[src/rtl/ame_comp_pkg.sv]
// Shared types and defaults for the AME comparator initiator and the comparator itself.
package ame_comp_pkg;

  localparam int unsigned NUM_CAND_DEF           = 6;
  localparam int unsigned COMP_DATA_BITS_DEF     = 64;
  localparam int unsigned COMP_DATA_IDX_BITS_DEF = 3;

  // Filler for unused slots: never strictly less than a real cost.
  localparam logic [COMP_DATA_BITS_DEF-1:0] PAD_COST = '1;

  typedef enum logic [1:0] {
    ST_FILL = 2'd0,
    ST_WAIT = 2'd1,
    ST_HOLD = 2'd2
  } ctrl_state_e;

endpackage

[src/rtl/ame_cost_slots.sv]
// Candidate slot register file with write pointer; clear refills every slot with padding.
module ame_cost_slots
  import ame_comp_pkg::*;
#(
  parameter int unsigned COMP_DATA_BITS = COMP_DATA_BITS_DEF,
  parameter int unsigned NUM_CAND       = NUM_CAND_DEF,
  parameter int unsigned CNT_W          = $clog2(NUM_CAND + 1)
) (
  input  logic                               clk_i,
  input  logic                               rst_i,
  input  logic                               clear_i,
  input  logic                               wr_en_i,
  input  logic [COMP_DATA_BITS-1:0]          wr_data_i,
  output logic [CNT_W-1:0]                   cnt_o,
  output logic [NUM_CAND*COMP_DATA_BITS-1:0] data_o
);

  logic [NUM_CAND-1:0][COMP_DATA_BITS-1:0] slots_q;
  logic [CNT_W-1:0]                        cnt_q;

  // Slot writes at the pointer; reset and clear restore padding and rewind the pointer.
  always_ff @(posedge clk_i) begin
    if (rst_i || clear_i) begin
      slots_q <= '1;
      cnt_q   <= '0;
    end else if (wr_en_i) begin
      for (int unsigned i = 0; i < NUM_CAND; i++) begin
        if (cnt_q == CNT_W'(i)) slots_q[i] <= wr_data_i;
      end
      cnt_q <= cnt_q + 1'b1;
    end
  end

  assign cnt_o  = cnt_q;
  assign data_o = slots_q;

endmodule

[src/rtl/ame_num_compare_ctrl.sv]
// Initiator-side controller for ame_num_compare: collect a cost group, run the
// comparator, return the winner over valid/ready.
// Optional watchdog on the comparator wait: define AME_COMP_TIMEOUT_EN.
module ame_num_compare_ctrl
  import ame_comp_pkg::*;
#(
  parameter int unsigned COMP_DATA_BITS     = COMP_DATA_BITS_DEF,
  parameter int unsigned COMP_DATA_IDX_BITS = COMP_DATA_IDX_BITS_DEF,
  parameter int unsigned NUM_CAND           = NUM_CAND_DEF,
  parameter int unsigned TIMEOUT_CYCLES     = 32
) (
  input  logic                               clk_i,
  input  logic                               rst_i,
  input  logic                               cost_valid_i,
  output logic                               cost_ready_o,
  input  logic [COMP_DATA_BITS-1:0]          cost_data_i,
  input  logic                               cost_last_i,
  output logic                               comp_init_o,
  output logic [NUM_CAND*COMP_DATA_BITS-1:0] comp_data_o,
  input  logic                               comp_done_i,
  input  logic [COMP_DATA_BITS-1:0]          comp_data_i,
  input  logic [COMP_DATA_IDX_BITS-1:0]      comp_data_idx_i,
  output logic                               best_valid_o,
  input  logic                               best_ready_i,
  output logic [COMP_DATA_BITS-1:0]          best_data_o,
  output logic [COMP_DATA_IDX_BITS-1:0]      best_idx_o,
  output logic                               best_err_o
);

  localparam int unsigned CNT_W = $clog2(NUM_CAND + 1);

  if (NUM_CAND > (1 << COMP_DATA_IDX_BITS) || NUM_CAND == 0 || TIMEOUT_CYCLES == 0) begin : g_bad_cfg
    $error("ame_num_compare_ctrl: invalid NUM_CAND/COMP_DATA_IDX_BITS/TIMEOUT_CYCLES");
  end

  ctrl_state_e                   state_q;
  logic                          cost_ready_q;
  logic                          comp_init_q;
  logic                          best_valid_q;
  logic [COMP_DATA_BITS-1:0]     best_data_q;
  logic [COMP_DATA_IDX_BITS-1:0] best_idx_q;
  logic [CNT_W-1:0]              cnt;
  logic                          xfer;
  logic                          close;
  logic                          clear;

  assign xfer  = (state_q == ST_FILL) && cost_valid_i && cost_ready_q;
  assign close = xfer && (cost_last_i || (cnt == CNT_W'(NUM_CAND - 1)));
  assign clear = (state_q == ST_HOLD) && best_ready_i;

  ame_cost_slots #(
    .COMP_DATA_BITS (COMP_DATA_BITS),
    .NUM_CAND       (NUM_CAND),
    .CNT_W          (CNT_W)
  ) u_slots (
    .clk_i     (clk_i),
    .rst_i     (rst_i),
    .clear_i   (clear),
    .wr_en_i   (xfer),
    .wr_data_i (cost_data_i),
    .cnt_o     (cnt),
    .data_o    (comp_data_o)
  );

`ifdef AME_COMP_TIMEOUT_EN
  localparam int unsigned WD_W = $clog2(TIMEOUT_CYCLES + 1);
  logic [WD_W-1:0] wd_q;
  logic            best_err_q;
`endif

  // Group FSM with registered handshake outputs (and watchdog when enabled).
  always_ff @(posedge clk_i) begin
    if (rst_i) begin
      state_q      <= ST_FILL;
      cost_ready_q <= 1'b0;
      comp_init_q  <= 1'b0;
      best_valid_q <= 1'b0;
      best_data_q  <= '0;
      best_idx_q   <= '0;
`ifdef AME_COMP_TIMEOUT_EN
      wd_q         <= '0;
      best_err_q   <= 1'b0;
`endif
    end else begin
      unique case (state_q)
        ST_FILL: begin
          if (close) begin
            state_q      <= ST_WAIT;
            cost_ready_q <= 1'b0;
            comp_init_q  <= 1'b1;
`ifdef AME_COMP_TIMEOUT_EN
            wd_q         <= '0;
`endif
          end else begin
            cost_ready_q <= 1'b1;
          end
        end
        ST_WAIT: begin
          if (comp_done_i) begin
            state_q      <= ST_HOLD;
            comp_init_q  <= 1'b0;
            best_valid_q <= 1'b1;
            best_data_q  <= comp_data_i;
            best_idx_q   <= comp_data_idx_i;
          end
`ifdef AME_COMP_TIMEOUT_EN
          else if (wd_q == WD_W'(TIMEOUT_CYCLES - 1)) begin
            state_q      <= ST_HOLD;
            comp_init_q  <= 1'b0;
            best_valid_q <= 1'b1;
            best_data_q  <= '1;
            best_idx_q   <= '0;
            best_err_q   <= 1'b1;
          end else begin
            wd_q <= wd_q + 1'b1;
          end
`endif
        end
        ST_HOLD: begin
          if (best_ready_i) begin
            state_q      <= ST_FILL;
            best_valid_q <= 1'b0;
            cost_ready_q <= 1'b1;
`ifdef AME_COMP_TIMEOUT_EN
            best_err_q   <= 1'b0;
`endif
          end
        end
        default: state_q <= ST_FILL;
      endcase
    end
  end

  assign cost_ready_o = cost_ready_q;
  assign comp_init_o  = comp_init_q;
  assign best_valid_o = best_valid_q;
  assign best_data_o  = best_data_q;
  assign best_idx_o   = best_idx_q;
`ifdef AME_COMP_TIMEOUT_EN
  assign best_err_o   = best_err_q;
`else
  assign best_err_o   = 1'b0;
`endif

endmodule
[config.mk]
export PLATFORM = ihp-sg13g2
export DESIGN_NAME = ame_num_compare_ctrl
export DESIGN_NICKNAME = d
export VERILOG_FILES = /design/src/rtl/ame_comp_pkg.sv /design/src/rtl/ame_cost_slots.sv /design/src/rtl/ame_num_compare_ctrl.sv
export SDC_FILE = /design/constraint.sdc
export NUM_CORES = 1
export LEC_CHECK = 0
export BUFFER_PORTS_ARGS = -buffer_cell sg13g2_buf_1
export CAP_MARGIN = 15
export CORE_ASPECT_RATIO = 1.1
export CORE_UTILIZATION = 40
export DETAILED_ROUTE_END_ITERATION = 16
export SLEW_MARGIN = 25
export SYNTH_ARGS = -nofsm -noshare
export SYNTH_HDL_FRONTEND = slang
export SYNTH_SLANG_ARGS = --single-unit
[constraint.sdc]
create_clock -name clk_i -period 2.23 [get_ports clk_i]
set_input_delay 0.1115 -clock clk_i [delete_from_list [all_inputs] [get_ports clk_i]]
set_output_delay 0.1115 -clock clk_i [all_outputs]
set_load 0.05 [all_outputs]
# --- Yosys cells after proc, flatten, opt, wreduce, memory -nomap -nowiden ---
# Cells that the tools add are included.
totals:
  word_cells: 59
  ramBits: 0
  input_bits: 137
  out_inout_bits: 455
  n_memories: 0
  latchBits: 0
  mem_bits_ro: 0
  register_bits: 459
classes:
  n_reduce_logical: 22
  div_mod_pow: 0
  bitwise_logic: 0
  eq_ne: 10
  n_lt_le_gt_ge: 0
  n_mux: 13
  n_addsub: 1
  n_shift: 0
  mul: 0
ops:
  columns: ["cell", "n"]
  rows:
  - ["$reduce_and A2 Y1", 8]
  - ["$reduce_and A3 Y1", 3]
  - ["$eq A3 B2 Y1 const B", 2]
  - ["$eq A3 B3 Y1 const B", 2]
  - ["$mux W1", 6]
  - ["$mux W2", 3]
  - ["$ne A2 B2 Y1 const B", 3]
  - ["$pmux W1 S2", 3]
  - ["$pmux W2 S3", 1]
  - ["$reduce_bool A2 Y1", 3]
  - ["$logic_and A1 B1 Y1", 4]
  - ["$add A3 B1 Y3 const B", 1]
  - ["$eq A3 B1 Y1 const B", 1]
  - ["$logic_not A3 Y1", 1]
  - ["$eq A2 B1 Y1 const B", 1]
  - ["$eq A2 B2 Y1 const B", 1]
  - ["$logic_not A2 Y1", 1]
  - ["$logic_or A1 B1 Y1", 2]

# --- Depth between registers and ports, before layout ---
# Gate-level depths: netlist of the first run.
depth:
  depth_word: 6
  depth_mapped: 9

# --- Cells and area by module ---
# From an unflattened synthesis of the first run, not the netlist that was laid out.
unflattened:
  cells_unflattened: 1580
  area_unflattened_um2: 38294.7
by_module_without_submodules:
  columns: ["mod", "cells_per_inst", "area_each_um2", "n_inst"]
  rows:
  - ["ame_cost_slots", 1332, 32303.6, 1]
  - ["ame_num_compare_ctrl", 248, 5991.1, 1]

# --- Least setup slack after synthesis of the first run ---
# OpenSTA, ideal clock, no wires.
synth_path:
  kind: "register to register"
  start: "reg cost_ready_q, in the netlist cost_ready_o"
  end: "reg u_slots.slots_q (netlist bit u_slots.data_o[209])"
  path_buffers: 4
  slack_ps: 1029
  t_required_ps: 2109
  path_stages_with_launch: 9
  t_arrival_ps: 1080
  path_cell_list: "dfrbpq_1 nor2b_1 buf_2 and4_1 buf_4 buf_8 buf_8 nand2_1 nand3_1"
synth_between:
  elab_chain_len: 2
synth_rtl:
  columns: ["element", "line", "text"]
  rows:
  - ["start, declared", "ame_num_compare_ctrl.sv:37", "logic cost_ready_q;"]
  - ["start signal, assigned", "ame_num_compare_ctrl.sv:75", "cost_ready_q <= 1'b0;"]
  - ["start signal, assigned", "ame_num_compare_ctrl.sv:89", "cost_ready_q <= 1'b0;"]
  - ["start signal, assigned", "ame_num_compare_ctrl.sv:95", "cost_ready_q <= 1'b1;"]
  - ["$logic_and A1 B1 Y1", "ame_num_compare_ctrl.sv:47", "assign xfer = (state_q == ST_FILL) && cost_valid_i && cost_ready_q;"]
  - ["$reduce_and A2 Y1 (no source line)", null, null]
  - ["end signal, assigned by index", "ame_cost_slots.sv:28", "if (cnt_q == CNT_W'(i)) slots_q[i] <= wr_data_i;"]
  - ["end, declared", "ame_cost_slots.sv:18", "logic [NUM_CAND-1:0][COMP_DATA_BITS-1:0] slots_q;"]
# Every way passes these cells.
# A chain may end at the register's enable or synchronous reset.

# --- Worst setup path after layout of the first run ---
layout_path:
  start: "reg u_slots.cnt_q[0], in the netlist u_slots.cnt_o[0]"
  end: "reg u_slots.slots_q (netlist bit u_slots.data_o[129])"
layout_between:
  elab_chain_len: 2
layout_rtl:
  columns: ["element", "line", "text"]
  rows:
  - ["start, declared", "ame_cost_slots.sv:19", "logic [CNT_W-1:0] cnt_q;"]
  - ["start signal, assigned", "ame_cost_slots.sv:30", "cnt_q <= cnt_q + 1'b1;"]
  - ["$eq A3 B2 Y1", "ame_cost_slots.sv:28", null]
  - ["$reduce_and A2 Y1 (no source line)", null, null]
# Every way passes these cells.

==> results of run 1 <==
-- area by class of cell --
cell class | instances | area [µm²] | area share
sequential | 459 | 22490 | 0.4678
inverter | 229 | 1246 | 0.02593
multi-input combinational | 1175 | 9927 | 0.2065
tie | 460 | 3338 | 0.06945
timing repair buffer | 908 | 7352 | 0.1529
clock buffer | 82 | 3720 | 0.07738
-- flip-flops by register name, indices dropped and copies added, names as in the netlist --
name / flops
best_data_o: 64
comp_init_o: 1
best_idx_o: 3
best_valid_o: 1
state_q: 2
u_slots.data_o: 384
cost_ready_o: 1
u_slots.cnt_o: 3
-- per-layer routing --
layer,vias up,GRT usage,part of all wire
Metal5,-,0,0
Metal4,2,0.004639,0.043
Metal3,437,0.1707,0.43
Metal2,8100,0.2764,0.52
Metal1,9057,-,-
-- worst min path at each step --
stage / depth (start not counted) / endpoint
after floorplan: 2 / best_data_o[0]$_SDFFE_PP0P_
after global placement: 3 / best_data_o[17]$_SDFFE_PP0P_
after detailed placement: 3 / best_data_o[28]$_SDFFE_PP0P_
after CTS: 3 / cost_ready_o$_SDFFE_PP0P_
after global routing: 3 / cost_ready_o$_SDFFE_PP0P_
final: 3 / cost_ready_o$_SDFFE_PP0P_
-- worst max-delay path: cells and delay by family, from the launching register on --
kind / cells / cell delay [ns]
AOI/OAI and AO/OA: 2 / 0.17
buffers and inverters: 6 / 0.98
DFF: 1 / 0.19
and+or+nand+nor: 1 / 0.19
-- cells in the final DEF, fill, tap and decap left out --
master	count
a21o_1	1
nor2b_1	6
nor2_1	260
tiehi	459
buf_1	814
xnor2_1	2
dfrbpq_1	459
nand3b_1	2
buf_4	6
o21ai_1	356
dlygate4sd3_1	67
nand2_1	199
nand2b_1	4
nor3_2	1
or4_1	2
nor4_2	3
buf_16	82
and4_1	3
inv_1	229
nand4_1	3
a21oi_1	300
or2_1	1
buf_8	5
buf_2	16
tielo	1
nand3_1	32
-- per-stage QoR --
stage	utilization	hold slack [ns]
2_1_floorplan	-	0.2173
3_3_place_gp	0.4818	0.2762
3_5_place_dp	0.4819	0.2819
4_1_cts	0.5356	0.007219
5_1_grt	0.5356	0.03003
6_report	0.5356	0.05451
-- kinds of logic (layout without fill, tap and decap cells) --
logic type	count (synthesis)	in the layout	synth area share
simple gates	516	516	0.1088
other cells	2	460	0.0004014
xor+xnor	2	2	0.0008029
compound gates	657	657	0.1649
buf+inv	456	1219	0.1032
flops	459	459	0.6219
-- power by group through the flow --
stage | Clock [W] | Sequential, W | Combinational, W
6_report | 0.00792 | 0.0104 | 0.000962
5_1_grt | 0.00830 | 0.0104 | 0.00106
4_1_cts | 0.00800 | 0.0104 | 0.000952
3_5_place_dp | 0 | 0.0105 | 0.000874
3_3_place_gp | 0 | 0.0104 | 0.000863
2_1_floorplan | 0 | 0.0106 | 0.000427
-- repair_timing --
| item | CTS | global route |
|---|---|---|
| setup buffers | 0 | 0 |
| endpoints found under the hold margin | 67 | 0 |
| hold buffers | 67 | 0 |
==> summary.md, run 1 <==
| Metric | Value |
|---|---|
| CTS Buf Count | 75 |
| Pleak | 2884 nW |
| Placed insts | 3,164 |
| Sw Share | 0.1727 |
| Routed WL | 97.15 mm |
| Antenna diode count | 0 |
| Final period utilization | 0.7515 |
| Clock Skew | 0.006079 ns |
| Global Route Usage Sum | 0.1104 |
| Die Height | 350.3 µm |
| DRT iter0 DRCs | 945 |
| Vias in the first global route | 17,790 |
| I/O pin total | 592 |
| CP max stage delay | 0.21 ns |
| Deepest clock path buffer count | 3 |
| Slowest CP cell | buf_4 |
| Finish-stage setup viols | 0 |
| Maximum vdd drop | 10.04 mV |
| Cells along the critical path | buf_1, buf_1, nor4_2, buf_4, buf_1, buf_1, buf_1, a21oi_1, o21ai_1 |
| Sequential fraction of the synthesis area | 0.6219 |
| Hold path startpoint | cost_last_i |
| Clk network pwr share | 0.411 |
| Final-report hold violation count | 0 |
| Int Pwr | 0.01593 W |
| Via density | 5.311 |
| Synth Instances | 2,092 |
| Pins Over Slew Limit | 0 |
| Final instance area | 0.04807 mm² |
| R2R Setup Slk | 0.55 ns |
| Final Power | 0.01926 W |
| Relative slew margins | 0.8263 |
| Core ar. | 0.08975 mm² |
| Synth area leaders | dfrbpq_1, o21ai_1, a21oi_1 |
| Worst setup SP type | flip-flop |
| Avg Cell Area, Syn | 17.28 µm² |
| Most used DFF post-synth | dfrbpq_1 |
| WS Path Type | flip-flop to flip-flop |
| FF-to-FF Start | u_slots.cnt_o[0]$_SDFFE_PP0P_ |
| DIE WIDTH | 321.7 µm |
| Flop pwr share | 0.539 |
| Metal2 WL | 50.73 mm |
| Switch Pwr | 0.003327 W |
| Gates resized, CTS repair | 0 |
| CTS tree | built |
| Total global routing overflow | 0 |
| First-pass GRT wire length | 140.9 mm |
| Setup_tns | 0 ns |
| Root buffer selected by CTS | buf_16 |
| Residual DRC count | 0 |
| CP Capture Type | flip-flop |
| Cell Count, Final, Fillers Out | 3,313 |
| Pin count of the biggest net entering global routing | 17 |
| Critical path arrival | 1.86 ns |
| Cell taking the most area after synthesis | dfrbpq_1 |
| Number of cell rows | 83 |
| Worst slack at placement | 0.5940 ns |
| DP HPWL | 77.28 mm |
| Synthesis Warnings | 1 |
| Pwr Density | 400.7 mW/mm² |
| Synth Cell Area | 0.03616 mm² |
| Final ANT Viol Nets | 0 |
| Port Buffers | 590 |
| Layout cell share with drive strength beyond 1 | 0.03411 |
| Via count | 17,600 |
| Worst-Margin Slew | 0.4356 ns |
| H-tree depth | 4 |
| CTS sink cnt | 459 |
| Fmax | 0.5967 GHz |
| Synthesis-to-layout area growth | 32.94% |
| Total die area | 0.1127 mm² |
| TritonRoute pass-1 iters | 5 |
| DR WL/cell | 29.32 µm |
| Worst setup endpoint | u_slots.data_o[129]$_SDFFE_PP1P_ |
| Worst setup margin | 0.5542 ns |
| Count of cell types in the netlist | 24 |
| Seq cells post-synth | 459 |
| Final estimated routing congestion in global placement | 0.5823 |
| Failing checks | max-fanout violations |
| Status | complete, but fails checks |
| RSZ-0062 raised after global routing | no |
| Synth top area share | 0.6219 |
| Placed cell areas | 0.04326 mm² |
| Fill cells | 5,026 |
| Worst skew pair latency | 0.32 ns |
| CP startpoint | u_slots.cnt_o[0]$_SDFFE_PP0P_ |
| Initial Util | 0.4029 |
| Clock transition at path regs | 0.03 ns |
| Crit-path most repeated cell | buf_1 |
| Metal4 Wirelength | 4.215 mm |
| Crit Path Max Fanout | 8 |
| Max-fanout violation count | 1 |
| Minimum clock period | 1.676 ns |
| Max-Cap Viols | 0 |
| Tap Count | 0 |
| Gate power share | 0.050 |
| Most frequent cells after synthesis | dfrbpq_1, o21ai_1, a21oi_1, nor2_1, inv_1 |
| Metal3 WL | 42.20 mm |
| Reg2reg end | u_slots.data_o[129]$_SDFFE_PP1P_ |
| Most frequent cell after synthesis | dfrbpq_1 |
| CP required | 2.41 ns |
| Worst reg2reg path depth | 9 |
| Worst Hold Class | primary input to flip-flop |
| # nets final | 3,445 |
| Antenna violations before repair | 0 |
Note: power is estimated with default switching activity, not from simulation.
==> inputs of run 2 (changes only) <==
==> constraint.sdc (replaced) <==
create_clock -name clk_i -period 1.7 [get_ports clk_i]
set_input_delay 0.085 -clock clk_i [delete_from_list [all_inputs] [get_ports clk_i]]
set_output_delay 0.085 -clock clk_i [all_outputs]
set_load 0.05 [all_outputs]
==> run 2 against run 1 <==
The run still ends with max-fanout violations unresolved. Core utilization rose by 0.37 points. Die area did not move. Sequential cell count did not move. Fmax rose by 11%. Non-clock buffer count rose by 18. Total power rose by 31%. Worst setup slack got worse by 0.36 ns. Sequential share of layout area fell by 0.32 points. Via count rose by 1.3%. Critical endpoint is now u_slots.data_o[290]$_SDFFE_PP1P_. Final cell count rose by 0.54%. First-iteration DRC count rose by 5.8%. Register-to-register slack got worse by 0.36 ns.
==> summary.md, run 2 (synthesized netlist as in run 1, its figures left out) <==
| Metric | Value |
|---|---|
| Status | complete, but fails checks |
| Failing checks | max-fanout violations |
| Minimum clock period | 1.504 ns |
| Initial Util | 0.4029 |
| Worst skew pair latency | 0.32 ns |
| Slowest CP cell | nor4_2 |
| DRT iter0 DRCs | 1,000 |
| CP required | 1.89 ns |
| Maximum vdd drop | 8.829 mV |
| Fmax | 0.6651 GHz |
| Via density | 5.352 |
| RSZ-0062 raised after global routing | no |
| Pin count of the biggest net entering global routing | 17 |
| Synthesis-to-layout area growth | 33.85% |
| DR WL/cell | 29.43 µm |
| Core ar. | 0.08975 mm² |
| Fill cells | 5,005 |
| Pwr Density | 522.4 mW/mm² |
| Routed WL | 98.02 mm |
| CP Capture Type | flip-flop |
| Tap Count | 0 |
| Worst setup SP type | flip-flop |
| Commonest non-fill, non-tap cell in the layout | buf_1 |
| Metal3 WL | 42.15 mm |
| CTS tree | built |
| Total setup buffers inserted after CTS | 0 |
| Metal2 WL | 51.34 mm |
| WS Path Type | flip-flop to flip-flop |
| Final period utilization | 0.8844 |
| Metal4 Wirelength | 4.507 mm |
| Final-report hold violation count | 0 |
| Crit Path Max Fanout | 8 |
| Deepest clock path buffer count | 3 |
| Clock transition at path regs | 0.02 ns |
| Root buffer selected by CTS | buf_16 |
| DP HPWL | 78.20 mm |
| Total global routing overflow | 0 |
| Cells along the critical path | nand2b_1, nor4_2, buf_8, buf_4, buf_1, buf_1, o21ai_1 |
| I/O pin total | 592 |
| Clock Skew | 0.007947 ns |
| Number of flip-flops in the largest register | 384 |
| Max-Cap Viols | 0 |
| Worst Hold Slack | 0.03160 ns |
| Vias in the first global route | 17,970 |
| Pins Over Slew Limit | 0 |
| Number of cell rows | 83 |
| Critical path arrival | 1.69 ns |
| CP max stage delay | 0.25 ns |
| Via count | 17,830 |
| Total die area | 0.1127 mm² |
| Antenna diode count | 0 |
| Residual DRC count | 0 |
| Layout cell share with drive strength beyond 1 | 0.04263 |
| Max-fanout violation count | 1 |
| Gates resized, CTS repair | 0 |
| H-tree depth | 4 |
| R2R Setup Slk | 0.20 ns |
| Final ANT Viol Nets | 0 |
| Final estimated routing congestion in global placement | 0.5837 |
| Hold-fix buffers, CTS | 68 |
| CTS Buf Count | 75 |
| Global Route Usage Sum | 0.1107 |
| # nets final | 3,463 |
| Antenna violations before repair | 0 |
| First-pass GRT wire length | 141.2 mm |
| Worst-Margin Slew | 0.3296 ns |
| Pleak | 2871 nW |
| Most frequent cells in the layout | buf_1, dfrbpq_1, tiehi, o21ai_1, a21oi_1 |
| Worst Hold Class | primary input to flip-flop |
| Die Height | 350.3 µm |
| CTS sink cnt | 459 |
| Crit-path most repeated cell | buf_1 |
| Relative slew margins | 0.8685 |
| Final Power | 0.02528 W |
| Final core occ | 0.5392 |
| Setup_tns | 0 ns |
| TritonRoute pass-1 iters | 5 |
| DIE WIDTH | 321.7 µm |
| Finish-stage setup viols | 0 |
| Port Buffers | 590 |
run 2: cell types whose count changed in the layout (fill, tap and decap cells not counted), sizes merged:
cell and change:
buf +17, dlygate4sd3 +1
run 2: area by class of cell:
type | instances | area (µm²) | area share
clock buffer | 82 | 3720 | 0.07685
inverter | 229 | 1246 | 0.02575
multi-input combinational | 1175 | 9927 | 0.2051
sequential | 459 | 22490 | 0.4646
tie | 460 | 3338 | 0.06898
timing repair buffer | 926 | 7682 | 0.1587
run 2: critical path, delay by kind of cell, from the launching register on:
kind | cells | cell delay [ns]
and+or+nand+nor | 2 | 0.48
DFF | 1 | 0.22
AOI/OAI and AO/OA | 1 | 0.08
buffers and inverters | 4 | 0.59
run 2: where the power goes:
part	internal [W]	switching, W
clock	0.00700	0.00338
sequential	0.0136	0.0000568
combinational	0.000352	0.000931
total	0.0209	0.00437
run 2: per-layer routing:
metal,track usage,vias up,share of wire
Metal1,-,9091,-
Metal2,0.2790,8227,0.52
Metal3,0.1698,506,0.43
Metal4,0.004300,4,0.046
Metal5,0,-,0.00021
run 2: through the flow:
stage,area [µm²],setup slack [ns],cells
6_report,48400,0.1964,3331
5_1_grt,48400,0.09137,3331
4_1_cts,48400,0.2014,3331
3_5_place_dp,43570,0.2126,3181
3_3_place_gp,43570,0.2613,3181
2_1_floorplan,39480,0.4994,2550
run 2: path summary, 6_finish.rpt:
check / endpoint / from / depth (start not counted)
max reg2reg: u_slots.data_o[290]$_SDFFE_PP1P_ / state_q[0]$_SDFFE_PP0P_ / 7
min reg2reg: best_data_o[46]$_SDFFE_PP0P_ / best_data_o[46]$_SDFFE_PP0P_ / 2
min: state_q[0]$_SDFFE_PP0P_ / rst_i / 2
max: u_slots.data_o[290]$_SDFFE_PP1P_ / state_q[0]$_SDFFE_PP0P_ / 7
==> inputs of run 3 (changes only) <==
==> constraint.sdc (replaced) <==
create_clock -name clk_i -period 1.8 [get_ports clk_i]
set_input_delay 0.09 -clock clk_i [delete_from_list [all_inputs] [get_ports clk_i]]
set_output_delay 0.09 -clock clk_i [all_outputs]
set_load 0.05 [all_outputs]
==> run 3 against run 2 <==
Final cell count about the same. The flow still finishes with violations (max-fanout violations). Sequential power shrank 5%. Critical path depth shrank 1. Combinational power fell by 5%. Largest cell class unchanged. Final area rose by 0.19%. Clock skew shrank 0.0022 ns.
==> summary.md, run 3 (synthesized netlist as in run 1, its figures left out) <==
| Metric | Value |
|---|---|
| Die Height | 350.3 µm |
| Worst reg2reg path depth | 6 |
| Cells along the critical path | nor2b_1, and4_1, buf_2, buf_1, nand2_1, nand3_1 |
| Number of cell rows | 83 |
| Fmax | 0.6288 GHz |
| Root buffer selected by CTS | buf_16 |
| Total setup buffers inserted after CTS | 0 |
| WS Path Type | flip-flop to flip-flop |
| CTS tree | built |
| Final period utilization | 0.8835 |
| Register area | 0.02249 mm² |
| DIE WIDTH | 321.7 µm |
| CTS Buf Count | 75 |
| Via count | 17,740 |
| Stages on worst setup path | 6 |
| Routed WL | 97.57 mm |
| Pleak | 2875 nW |
| Pwr Density | 492.5 mW/mm² |
| Antenna violations before repair | 0 |
| Worst-Margin Slew | 0.3562 ns |
| Total global routing overflow | 0 |
| CP required | 2.00 ns |
| Global Route Usage Sum | 0.1104 |
| Clock Skew | 0.005734 ns |
| Cell Count, Final, Fillers Out | 3,332 |
| Gates resized, CTS repair | 0 |
| Worst setup SP type | flip-flop |
| H-tree depth | 4 |
| Relative slew margins | 0.8580 |
| Total die area | 0.1127 mm² |
| Multi-input gate area | 0.009927 mm² |
| Metal2 WL | 51.48 mm |
| Worst Hold Class | primary input to flip-flop |
| Core ar. | 0.08975 mm² |
| Crit Path Max Fanout | 8 |
| Critical path arrival | 1.79 ns |
| First-pass GRT wire length | 141.3 mm |
| Worst skew pair latency | 0.32 ns |
| Pins Over Slew Limit | 0 |
| Initial Util | 0.4029 |
| Pin count of the biggest net entering global routing | 17 |
| CTS sink cnt | 459 |
| Max-Cap Viols | 0 |
| Synthesis-to-layout area growth | 34.10% |
| Slowest CP cell | and4_1 |
| CP max stage delay | 0.39 ns |
| Vias in the first global route | 17,800 |
| DR WL/cell | 29.28 µm |
| Placed insts | 3,180 |
| Delay-heaviest family, CP | simple AND/OR/NAND/NOR gates |
| Minimum clock period | 1.590 ns |
| Final-report hold violation count | 0 |
| Antenna diode count | 0 |
| Final ANT Viol Nets | 0 |
| Worst Path Buf+Inv | 2 |
| Metal3 WL | 42.09 mm |
| Via density | 5.323 |
| Commonest non-fill, non-tap cell in the layout | buf_1 |
| DRT iter0 DRCs | 1,062 |
| Status | complete, but fails checks |
| RSZ-0062 raised after global routing | no |
| Clock transition at path regs | 0.03 ns |
| Deepest clock path buffer count | 3 |
| Fill cells | 4,956 |
| Port Buffers | 590 |
| I/O pin total | 592 |
| Setup_tns | 0 ns |
| DP HPWL | 77.70 mm |
| Final estimated routing congestion in global placement | 0.5823 |
| Number of flip-flops in the largest register | 384 |
| Tap Count | 0 |
| Layout cell share with drive strength beyond 1 | 0.04322 |
| Max-fanout violation count | 1 |
| Maximum vdd drop | 8.563 mV |
| Hold depth | 3 |
| Residual DRC count | 0 |
| Failing checks | max-fanout violations |
| # nets final | 3,464 |
| CP Capture Type | flip-flop |
| Finish-stage setup viols | 0 |
| TritonRoute pass-1 iters | 5 |
| Most frequent cells in the layout | buf_1, dfrbpq_1, tiehi, o21ai_1, a21oi_1 |
| Metal4 Wirelength | 4.004 mm |
[run 3: cell count changes in the layout (fill, tap and decap cells not counted), sizes merged]
cell         delta
buf             -1
dlygate4sd3     +2
[run 3: area by class of cell]
cell class                      count  area share
Sequential cell                   459      0.4637
Multi-Input combinational cell   1175      0.2047
Timing Repair Buffer              927      0.1603
Clock buffer                       82     0.07671
Tie cell                          460     0.06885
Inverter                          229     0.02571
[run 3: tightest hold or removal path: stages]
cell	delay, ns
buf_1	0.11
a21oi_1	0.09
o21ai_1	0.04
[run 3: timing repair]
| item | CTS | global route |
|---|---|---|
| endpoints found under the hold margin | 70 | 0 |
| endpoints found under the setup margin | 0 | 0 |
| hold buffers | 70 | 0 |
[run 3: routing by layer]
| metal | share of wire | GRT usage |
|---|---|---|
| Metal2 | 0.53 | 0.2789 |
| Metal4 | 0.041 | 0.004601 |
| Metal3 | 0.43 | 0.1687 |
| Metal5 | 0 | 0 |
[run 3: worst paths after layout]
check,endpoint,from,slack [ns]
hold reg to reg,best_data_o[25]$_SDFFE_PP0P_,best_data_o[25]$_SDFFE_PP0P_,0.29
setup reg to reg,u_slots.data_o[218]$_SDFFE_PP1P_,cost_ready_o$_SDFFE_PP0P_,0.21
setup / recovery,u_slots.data_o[218]$_SDFFE_PP1P_,cost_ready_o$_SDFFE_PP0P_,0.21
hold / removal,u_slots.data_o[153]$_SDFFE_PP1P_,cost_data_i[25],0.05
[run 3: where the power goes]
group	switching, W	total [W]	internal [W]
logic	0.000875	0.00121	0.000330
clock network	0.00321	0.00982	0.00661
registers	0.0000545	0.0129	0.0128
total	0.00414	0.0239	0.0197
[run 3: through the flow]
step	hold slack, ns	area [µm²]	worst slack, ns	utilization	total power (W)
final	0.04933	48490	0.2097	0.5402	0.02388
after global routing	0.02235	48490	0.1155	0.5402	0.02445
after CTS	0.004731	48490	0.2237	0.5402	0.02395
after detailed placement	0.2607	43630	0.2274	0.4861	0.01404
after global placement	0.2571	43630	0.3070	0.4861	0.01402
after floorplan	0.1958	39480	0.5994	-	0.01369
